==> config.mk <==
export PLATFORM = ihp-sg13g2
export DESIGN_NAME = microsequencer
export DESIGN_NICKNAME = d
export VERILOG_FILES = /design/src/rtl/microseq_pkg.sv /design/src/rtl/instr_encoder.sv /design/src/rtl/microsequencer.sv
export SDC_FILE = /design/constraint.sdc
export NUM_CORES = 1
export LEC_CHECK = 0
export ABC_AREA = 1
export BUFFER_PORTS_ARGS = -buffer_cell sg13g2_buf_2
export CORE_MARGIN = 25
export CORE_UTILIZATION = 44
export CTS_BUF_LIST = sg13g2_buf_16
export DETAILED_ROUTE_END_ITERATION = 8
export PLACE_DENSITY = 0.9
export SETUP_SLACK_MARGIN = 0.3
export SYNTH_ARGS = -nofsm -noshare
export SYNTH_HDL_FRONTEND = slang
export SYNTH_SLANG_ARGS = --single-unit
==> constraint.sdc <==
create_clock -name clk -period 1.29 [get_ports clk]
set_input_delay 0.0645 -clock clk [delete_from_list [all_inputs] [get_ports clk]]
set_output_delay 0.0645 -clock clk [all_outputs]
set_load 0.02 [all_outputs]
==> src/rtl/microseq_pkg.sv <==
// microseq_pkg: shared encodings, control-word field positions and dispatch targets for the microsequencer
package microseq_pkg;
    localparam logic [2:0] NS_INC   = 3'd0;
    localparam logic [2:0] NS_JMP   = 3'd1;
    localparam logic [2:0] NS_DISP  = 3'd2;
    localparam logic [2:0] NS_CBR   = 3'd3;
    localparam logic [2:0] NS_WAIT  = 3'd4;
    localparam logic [2:0] NS_CDISP = 3'd5;
    localparam logic [2:0] NS_CALL  = 3'd6;
    localparam logic [2:0] NS_RET   = 3'd7;

    localparam logic [1:0] CSEL_COND = 2'd0;
    localparam logic [1:0] CSEL_L    = 2'd1;
    localparam logic [1:0] CSEL_P    = 2'd2;
    localparam logic [1:0] CSEL_U    = 2'd3;

    localparam int NS_HI   = 44;
    localparam int NS_LO   = 42;
    localparam int INV_BIT = 41;
    localparam int CSEL_HI = 40;
    localparam int CSEL_LO = 39;
    localparam int CR_HI   = 6;
    localparam int CR_LO   = 0;

    localparam logic [6:0] ADDR_UNDEF     = 7'd0;
    localparam logic [6:0] ADDR_DP_ISHIFT = 7'd4;
    localparam logic [6:0] ADDR_DP_RSHIFT = 7'd6;
    localparam logic [6:0] ADDR_DP_IMM    = 7'd8;
    localparam logic [6:0] ADDR_LDR_IMM   = 7'd11;
    localparam logic [6:0] ADDR_LDR_REG   = 7'd13;
    localparam logic [6:0] ADDR_BRANCH    = 7'd40;
    localparam logic [6:0] ADDR_STR_IMM   = 7'd45;
    localparam logic [6:0] ADDR_STR_REG   = 7'd47;
    localparam logic [6:0] ADDR_BLOCK     = 7'd81;
endpackage

==> src/rtl/instr_encoder.sv <==
// instr_encoder: maps the instruction register to the microprogram start address of its class
//   ir   in  32  instruction register
//   addr out 7   dispatch target
module instr_encoder
    import microseq_pkg::*;
(
    input  logic [31:0] ir,
    output logic [6:0]  addr
);
    logic [2:0] op;
    logic       unused_ir;

    assign op        = ir[27:25];
    assign unused_ir = ^{ir[31:28], ir[24:21], ir[19:5], ir[3:0]};

    always_comb begin
        addr = op == 3'b000 ? (ir[4] ? ADDR_DP_RSHIFT : ADDR_DP_ISHIFT) :
               op == 3'b001 ? ADDR_DP_IMM :
               op == 3'b010 ? (ir[20] ? ADDR_LDR_IMM : ADDR_STR_IMM) :
               op == 3'b011 ? (ir[20] ? ADDR_LDR_REG : ADDR_STR_REG) :
               op == 3'b100 ? ADDR_BLOCK :
               op == 3'b101 ? ADDR_BRANCH : ADDR_UNDEF;
    end
endmodule

==> src/rtl/microsequencer.sv <==
// microsequencer: microprogram counter and next-address logic for the ARM control unit
//   clk, reset (sync, active-high); cw control word for current index; ir instruction;
//   cond_true condition test; moc memory complete; index uPC; stall wait hold; fault sticky timeout.
//   Define MICROSEQ_SUBR_EN to build the one-entry call/return register (ns=6/7).
module microsequencer
    import microseq_pkg::*;
#(
    parameter int         WAIT_LIMIT = 16,
    parameter logic [6:0] FAULT_ADDR = 7'd0
) (
    input  logic        clk,
    input  logic        reset,
    input  logic [44:0] cw,
    input  logic [31:0] ir,
    input  logic        cond_true,
    input  logic        moc,
    output logic [6:0]  index,
    output logic        stall,
    output logic        fault
);
    logic [2:0] ns;
    logic [1:0] csel;
    logic [6:0] cr, inc, disp, nxt;
    logic       sel, c, waiting, timeout;
    logic [7:0] wcnt;
    logic       unused_cw;

    assign ns        = cw[NS_HI:NS_LO];
    assign csel      = cw[CSEL_HI:CSEL_LO];
    assign cr        = cw[CR_HI:CR_LO];
    assign unused_cw = ^cw[38:7];
    assign inc       = index + 7'd1;

    instr_encoder u_enc (.ir(ir), .addr(disp));

    assign sel = csel == CSEL_COND ? cond_true :
                 csel == CSEL_L    ? ir[20] :
                 csel == CSEL_P    ? ir[24] : ir[23];
    assign c   = sel ^ cw[INV_BIT];

    assign waiting = ns == NS_WAIT && !moc;
    // moc on the limit cycle clears waiting, so it wins over the timeout
    assign timeout = waiting && wcnt == 8'(WAIT_LIMIT - 1);
    assign stall   = !reset && waiting;

`ifdef MICROSEQ_SUBR_EN
    logic [6:0] ret_addr;

    always_ff @(posedge clk) begin
        if (reset)
            ret_addr <= 7'd0;
        else if (ns == NS_CALL)
            ret_addr <= inc;
    end
`endif

    always_comb begin
        nxt = inc;
        case (ns)
            NS_JMP:   nxt = cr;
            NS_DISP:  nxt = disp;
            NS_CBR:   nxt = c ? cr : inc;
            NS_WAIT:  nxt = timeout ? FAULT_ADDR : moc ? inc : index;
            NS_CDISP: nxt = c ? disp : cr;
`ifdef MICROSEQ_SUBR_EN
            NS_CALL:  nxt = cr;
            NS_RET:   nxt = ret_addr;
`endif
            default:  nxt = inc;
        endcase
    end

    always_ff @(posedge clk) begin
        if (reset) begin
            index <= 7'd0;
            fault <= 1'b0;
            wcnt  <= 8'd0;
        end else begin
            index <= nxt;
            fault <= fault | timeout;
            wcnt  <= (waiting && !timeout) ? wcnt + 8'd1 : 8'd0;
        end
    end
endmodule

==> summary.txt, run 1 <==
Status
  – Outcome: completed

Route
  – Metal2 wire length: between 2000 and 3000 um
  – WL Metal4: roughly 280 um
  – Vias: about 1300
  – Drt drc: 0
  – Metal3 wire length: ~1900 um
  – Vias/cell: about 5.2
  – Highest routed layer: Metal5
  – Initial DRC Count: 110
  – WL/cell: approximately 20 um
  – Antenna Nets Post-Route: 0
  – 1st-pass router iterations: 4
  – Routed wire length: approximately 5000 um

STA
  – Period Utilization, post-route: between 90% and 100%
  – Final setup vio count: 0
  – RSZ-0062 raised after global routing: true
  – Hold WS: around 0.084 ns
  – Actual slew at the worst max-slew pin: 0.212 ns
  – Setup TNS: 0 ns
  – Fin. Hold Viols: 0
  – Min cycle time layout: about 1.2 ns
  – Slew HR: 91.6%
  – Fmax: about 0.86 GHz
  – Final Max Slew Viols: 0
  – Layout Skew: 0.000717 ns
  – Pins over their fanout limit: 0

Power
  – Sequential group share of total power: a little over two fifths
  – Pwr Total: approximately 0.0016 W
  – Int Power: between 0.001 and 0.0015 W
  – Sw Ratio: a little under a fifth
  – Switching Power: ~0.0003 W
  – Maximum resistive drop on vdd: ~6 mV
  – Clk pwr share: between 40% and 50%
  – Combinational share of power: between 10% and 20%
  – Leakage: between 100 and 150 nW
  – P per Cell Area: between 500 and 600 nW/um^2

Final layout
  – Ant. Diodes: 0
  – Commonest non-fill, non-tap cell in the layout: nand2_1
  – Final-stage net count: about 330
  – Area Growth Syn to Fin: 43.0%
  – Share of cells above drive strength 1: between 20% and 30%
  – Final Instance Count excl. Fillers: between 200 and 300
  – Most frequent cells in the layout: 35 x nand2_1, 34 x buf_2, 26 x inv_1

Synthesis
  – YS warnings: 1
  – Synth unique cells: 22
  – Yosys reg bits: 16
  – Top-area cell type share of the netlist area: ~38%
  – Seq/Total Area, Yosys: 37.7%
  – Synthesized area: around 2100 um^2
  – Top cell type by total area after synthesis: dfrbpq_1
  – Top cells by area, synth: dfrbpq_1 38%, nand2_1 14%, nand3_1 6.1%
  – Mapped Cells: around 170
  – Most used flip-flop cell after synthesis: dfrbpq_1
  – Synth Area per Inst: about 12 um^2

Clock tree
  – Clock buffer depth: 2
  – Clock Pin Slew Worst Setup and Hold Paths: 0.02 ns
  – CTS tree: built
  – Clk Latency, worst-skew pair: about 0.13 ns
  – Clk Tree Root Cell: buf_16
  – CTS sink cnt: 16
  – Clock buffer count from CTS: 5
  – H-tree lvl count: 2

Floorplan
  – Tap Count: 0
  – Rows: 17
  – Die Width: 119 um
  – Core area: 4380 um^2
  – Die Span Y: about 120 um
  – Initial Utilization: a little under half
  – Die area: between 10000 and 15000 um^2
  – Num ports: 90

Worst setup path
  – Critical path startpoint category: flip-flop
  – Crit path DAT: 1.18 ns
  – Crit path kind: reg -> reg
  – CP required: about 1.3 ns
  – Crit-path max FO: 7
  – Endpoint type of the worst setup path: flip-flop

Place
  – Port Buf Inserts: 32
  – DP Wirelength: about 3500 um
  – Placed Instances: between 200 and 250
  – Gp weighted congestion: between 0.5 and 0.6

Global routing
  – Vias in the first global route: between 1000 and 1500
  – Grt ovf: 0
  – GR Util All Layers: 4.89%
  – Largest net degree at the start of global routing: 9
  – Initial antenna violation count: 0
  – First-pass GRT wire length: roughly 7700 um

Min path
  – Worst Hold Class: in -> reg

Run
  – Max cap viols: 0
[synthesized netlist by cell type (3+ instances only)]
master and count:
o21ai_1 12, nor2b_1 8, nand2_2 4, nor2_1 14
a21oi_1 11, nor3_1 12, dfrbpq_1 16, nand2_1 40
nand3_1 14, inv_1 23, nand2b_1 3
[routing by layer]
metal   vias up  global-route usage [%]
Metal3       45                    6.35
Metal1      706                       -
Metal5        -                       0
Metal4        2                   0.166
Metal2      566                    14.0
[worst paths after layout]
check                           depth (start not counted)     from  slack (ns)       end
worst max-delay path                                   13  wcnt[0]        0.13  index[2]
worst min-delay path                                    2    reset        0.08     fault
worst min register to register                          2    fault        0.31     fault
worst max register to register                         13  wcnt[0]        0.13  index[2]
[flip-flops by register name, summed over array words and instances (netlist names)]
register  cells
fault         1
wcnt          8
index         7
[cell families after synthesis]
logic type / share of synthesized area, %
simple gates: 43.2
buf+inv: 6.71
compound gates: 10.0
flops: 37.7
xor+xnor: 2.09
other cells: 0.349
[area by class of cell]
type	instances	area, um^2
sequential	16	793
fill	224	1400
clock buffer	5	227
multi-input combinational	131	1200
inverter	25	140
timing repair buffer	57	483
tie	16	116
clock inverter	3	16.3
[critical path: stages (launching register included)]
cell,delay (ns)
dfrbpq_2,0.19
nand2_2,0.05
inv_2,0.03
nand2_2,0.06
nor2b_2,0.07
buf_2,0.09
nand3_1,0.10
nand2_1,0.07
nand2_2,0.11
buf_1,0.10
nand3_1,0.04
nand2_1,0.05
nor2b_1,0.06
nor2_1,0.03
[per-stage QoR]
step	setup slack [ns]	util, %	cell area, um^2
global route	0.0244	67.9	2980
detailed placement	0.118	57.0	2500
finish	0.128	67.9	2980
floorplan	0.289	-	2210
CTS	0.189	66.2	2900
global placement	0.153	57.0	2500
[repair_timing]
action,4_1_cts,5_1_grt
cloned,0,0
resized for setup,6,5
setup endpoints to repair,15,15
pin swaps,9,4
hold buffers,0,0
setup buffers,19,6
[power by group through the flow]
stage	sequential, W	clock [W]	combinational, W
floorplan	0.000727	0	0.0000906
global placement	0.000717	0	0.000159
detailed placement	0.000718	0	0.000164
CTS	0.000715	0.000768	0.000171
global route	0.000717	0.000795	0.000200
finish	0.000715	0.000756	0.000177
No activity file was read; power rests on OpenSTA's default activity.
==> inputs of run 2 (changes only) <==
--- a/config.mk
+++ b/config.mk
@@ -5,10 +5,9 @@
 export SDC_FILE = /design/constraint.sdc
 export NUM_CORES = 1
 export LEC_CHECK = 0
-export ABC_AREA = 1
 export BUFFER_PORTS_ARGS = -buffer_cell sg13g2_buf_2
 export CORE_MARGIN = 25
-export CORE_UTILIZATION = 44
+export CORE_UTILIZATION = 45
 export CTS_BUF_LIST = sg13g2_buf_16
 export DETAILED_ROUTE_END_ITERATION = 8
 export PLACE_DENSITY = 0.9
==> run 2 against run 1 <==
  * Hold slack better by 0.015 ns
  * Combinational power is 40% higher
  * First-iteration DRC count is 14% lower
  * Highest routed layer is now Metal4
==> summary.txt, run 2 <==
Status
  – Outcome: completed

Final layout
  – Share of cells above drive strength 1: 28.9% (+1.6 points)
  – Final Instance Count excl. Fillers: 249 (-1.6%)
  – Top Registers: wcnt (8), index (7), fault (1)
  – Area Growth Syn to Fin: 46.9%
  – Most frequent cells in the layout: 38 x buf_2, 30 x buf_1, 16 x tiehi
  – Storage cell area: 795 um^2 (+0.23%)
  – Multi-input combinational cell area: 1430 um^2 (+19%)
  – Commonest non-fill, non-tap cell in the layout: buf_2
  – Flip-flop count of the largest register after layout: 8 (unchanged)
  – Ant. Diodes: 0 (unchanged)
  – Final-stage net count: 330 (-0.90%)
  – Fillers: 249 (+11%)
  – Largest register by flop count: wcnt

Worst setup path
  – Crit path DAT: 1.20 ns (+0.02 ns)
  – Endpoint type of the worst setup path: flip-flop
  – CP required: 1.31 ns (about the same)
  – Critical R2R Launch: wcnt[0]
  – Slowest-stage cell, CP: and4_2
  – Crit path largest cell delay: 0.22 ns (+0.03 ns)
  – Crit path kind: reg -> reg
  – Worst path cell trace: and4_2 > nand4_1 > a22oi_1 > buf_2 > nor4_1 > or3_1
  – Crit-path max FO: 4 (-3)
  – CP Launch Point: wcnt[0]
  – Critical path startpoint category: flip-flop

Floorplan
  – Core area: 4770 um^2 (+8.9%)
  – Die Width: 121 um (+1.7%)
  – Initial Utilization: 47.3% (-0.18 points)
  – Rows: 18 (+1)
  – Die area: 14600 um^2 (+3.5%)
  – Tap Count: 0 (unchanged)
  – Num ports: 90 (unchanged)
  – Die Span Y: 121 um (+1.7%)

Clock tree
  – Clock buffer count from CTS: 5 (unchanged)
  – Clock buffer depth: 2 (unchanged)
  – Hold-fix buffers, CTS: 0 (unchanged)
  – H-tree lvl count: 2 (unchanged)
  – Clock Pin Slew Worst Setup and Hold Paths: 0.02 ns (about the same)
  – CTS sink cnt: 16 (unchanged)
  – Clk Tree Root Cell: buf_16
  – CTS tree: built
  – Clk Latency, worst-skew pair: 0.13 ns (about the same)

Route
  – Metal2 wire length: 3390 um (+20%)
  – Drt drc: 0 (unchanged)
  – Vias: 1371 (+3.9%)
  – 1st-pass router iterations: 5 (+1)
  – Antenna Nets Post-Route: 0 (unchanged)
  – Initial DRC Count: 95 (-14%)
  – WL Metal4: 136 um (-51%)
  – Metal3 wire length: 2170 um (+15%)
  – WL/cell: 22.9 um (+15%)
  – Routed wire length: 5690 um (+13%)
  – Vias/cell: 5.51 (+5.6%)

Synthesis
  – Top cells by area, synth: dfrbpq_1 35%, nor2_1 5.5%, a221oi_1 5.1%
  – Synth unique cells: 31 (+41%)
  – Yosys reg bits: 16 (unchanged)
  – Most frequent cell after synthesis: nor2_1
  – XOR/XNOR share of the synthesized area: 9.65% (+7.6 points)
  – Mapped Cells: 158 (-8.7%)
  – Most used flip-flop cell after synthesis: dfrbpq_1
  – Top-area cell type share of the netlist area: 34.7% (-2.9 points)
  – Mux cell area share after synthesis: 5.87% (+5.9 points)
  – Top cell type by total area after synthesis: dfrbpq_1
  – Seq/Total Area, Yosys: 34.7% (-2.9 points)
  – Largest family of logic cells by synthesized area: simple AND/OR/NAND/NOR gates
  – Synth Area per Inst: 14.3 um^2 (+19%)
  – YS warnings: 1 (unchanged)
  – Commonest cells in the netlist: 17 x nor2_1, 16 x dfrbpq_1, 10 x inv_1, 10 x nand3_1, 10 x nor3_1
  – Post-synthesis compound-gate area fraction: 12.0% (+1.9 points)
  – Simple-gate area share of the yosys netlist: 33.7% (-9.5 points)
  – Synthesized area: 2260 um^2 (+8.5%)

Place
  – DP Wirelength: 4080 um (+15%)
  – Placed Instances: 215 (-2.3%)
  – Gp weighted congestion: 0.489 (-7.0%)
  – Port Buf Inserts: 32 (unchanged)

STA
  – Period Utilization, post-route: 91.6% (+1.5 points)
  – Slew HR: 89.8% (-1.8 points)
  – Setup TNS: 0 ns (unchanged)
  – Fmax: 0.846 GHz (-1.6%)
  – Pins over their fanout limit: 0 (unchanged)
  – Actual slew at the worst max-slew pin: 0.256 ns (+0.0441 ns)
  – Final Max Slew Viols: 0 (unchanged)
  – Fin. Hold Viols: 0 (unchanged)
  – Final setup vio count: 0 (unchanged)
  – Min cycle time layout: 1.18 ns (+0.0191 ns)
  – Layout Skew: 0.000965 ns (+0.000247 ns)
  – RSZ-0062 raised after global routing: true

Power
  – Clk pwr share: 44.0% (-1.9 points)
  – Maximum resistive drop on vdd: 3.74 mV (-38%)
  – Sequential group share of total power: 41.7% (-1.7 points)
  – P per Cell Area: 517 nW/um^2 (-6.6%)
  – Combinational share of power: 14.4% (+3.6 points)
  – Switching Power: 0.000329 W (+8.2%)
  – Int Power: 0.00139 W (+3.1%)
  – Sw Ratio: 19.2% (+0.72 points)
  – Leakage: 110 nW (+2.8%)

Global routing
  – Initial antenna violation count: 0 (unchanged)
  – First-pass GRT wire length: 8540 um (+11%)
  – Largest net degree at the start of global routing: 9 (unchanged)
  – GR Util All Layers: 5.44% (+0.55 points)
  – Grt ovf: 0 (unchanged)
  – Vias in the first global route: 1385 (+10%)

Run
  – Max cap viols: 0 (unchanged)

Min path
  – Worst Hold Class: in -> reg
  – Min-delay src: reset
==> run 2: cell types whose count changed after synthesis, moves of 4 or more <==
cell / before / now
a21oi_1: 11 / 7
a221oi_1: 0 / 8
inv_1: 23 / 10
nand2_1: 40 / 9
nand3_1: 14 / 10
nor2b_1: 8 / 4
nor4_1: 1 / 5
o21ai_1: 12 / 5
xnor2_1: 2 / 8
xor2_1: 1 / 7
==> run 2: layer usage <==
metal	global-route usage [%]	up-vias	part of all wire (%)
Metal5	0	-	0
Metal4	0	0	2.4
Metal3	7.59	32	38
Metal2	15.1	598	60
Metal1	-	741	-
==> run 2: through the flow <==
| step | hold slack (ns) | power [W] | worst slack [ns] | cell area, um^2 | utilization (%) |
|---|---|---|---|---|---|
| after floorplan | 0.203 | 0.000859 | 0.173 | 2380 | - |
| after global placement | 0.236 | 0.000942 | 0.0536 | 2730 | 57.3 |
| after detailed placement | 0.237 | 0.000945 | 0.0378 | 2730 | 57.3 |
| after CTS | 0.0950 | 0.00171 | 0.162 | 3220 | 67.6 |
| after global routing | 0.0926 | 0.00178 | 0.0447 | 3320 | 69.6 |
| final | 0.0990 | 0.00172 | 0.109 | 3320 | 69.6 |
==> run 2: cell type report <==
| type | instances | area share [%] |
|---|---|---|
| tie cells | 16 | 3.50 |
| repair buffers | 73 | 20.5 |
| clock buffers | 5 | 6.84 |
| inverters | 10 | 1.64 |
| flip-flops and latches | 16 | 24.0 |
| clock inverters | 2 | 0.328 |
| multi-input cells | 127 | 43.2 |
==> run 2: logic make-up (layout without fill, tap and decap cells) <==
family          Yosys count  in the layout
other cells               1             16
buf+inv                  14             90
simple gates             82             82
mux                       6              6
compound gates           24             24
xor+xnor                 15             15
flops                    16             16
==> run 2: repair_timing <==
item                       CTS  global route
resized for setup           19             7
gates cloned                 0             0
pin swaps                   21            14
setup endpoints to repair   14            15
setup buffers               18             9
==> run 2: path summary, 6_finish.rpt <==
| kind | to | slack [ns] | depth (start not counted) |
|---|---|---|---|
| min | fault | 0.1 | 2 |
| min reg2reg | fault | 0.30 | 2 |
| max | index[3] | 0.11 | 6 |
| max reg2reg | index[3] | 0.11 | 6 |
==> run 2: power groups by stage <==
stage	clock network [W]	logic [W]	registers, W
final	0.000754	0.000247	0.000715
after global routing	0.000789	0.000271	0.000716
after CTS	0.000760	0.000240	0.000714
after detailed placement	0	0.000227	0.000719
after global placement	0	0.000224	0.000718
after floorplan	0	0.000125	0.000734
==> run 2: critical path: cells and delay by family (launching register included) <==
kind            cells  cell delay, ns
compound gates      1            0.15
simple gates        4            0.60
flops               1            0.18
buf+inv             1            0.14
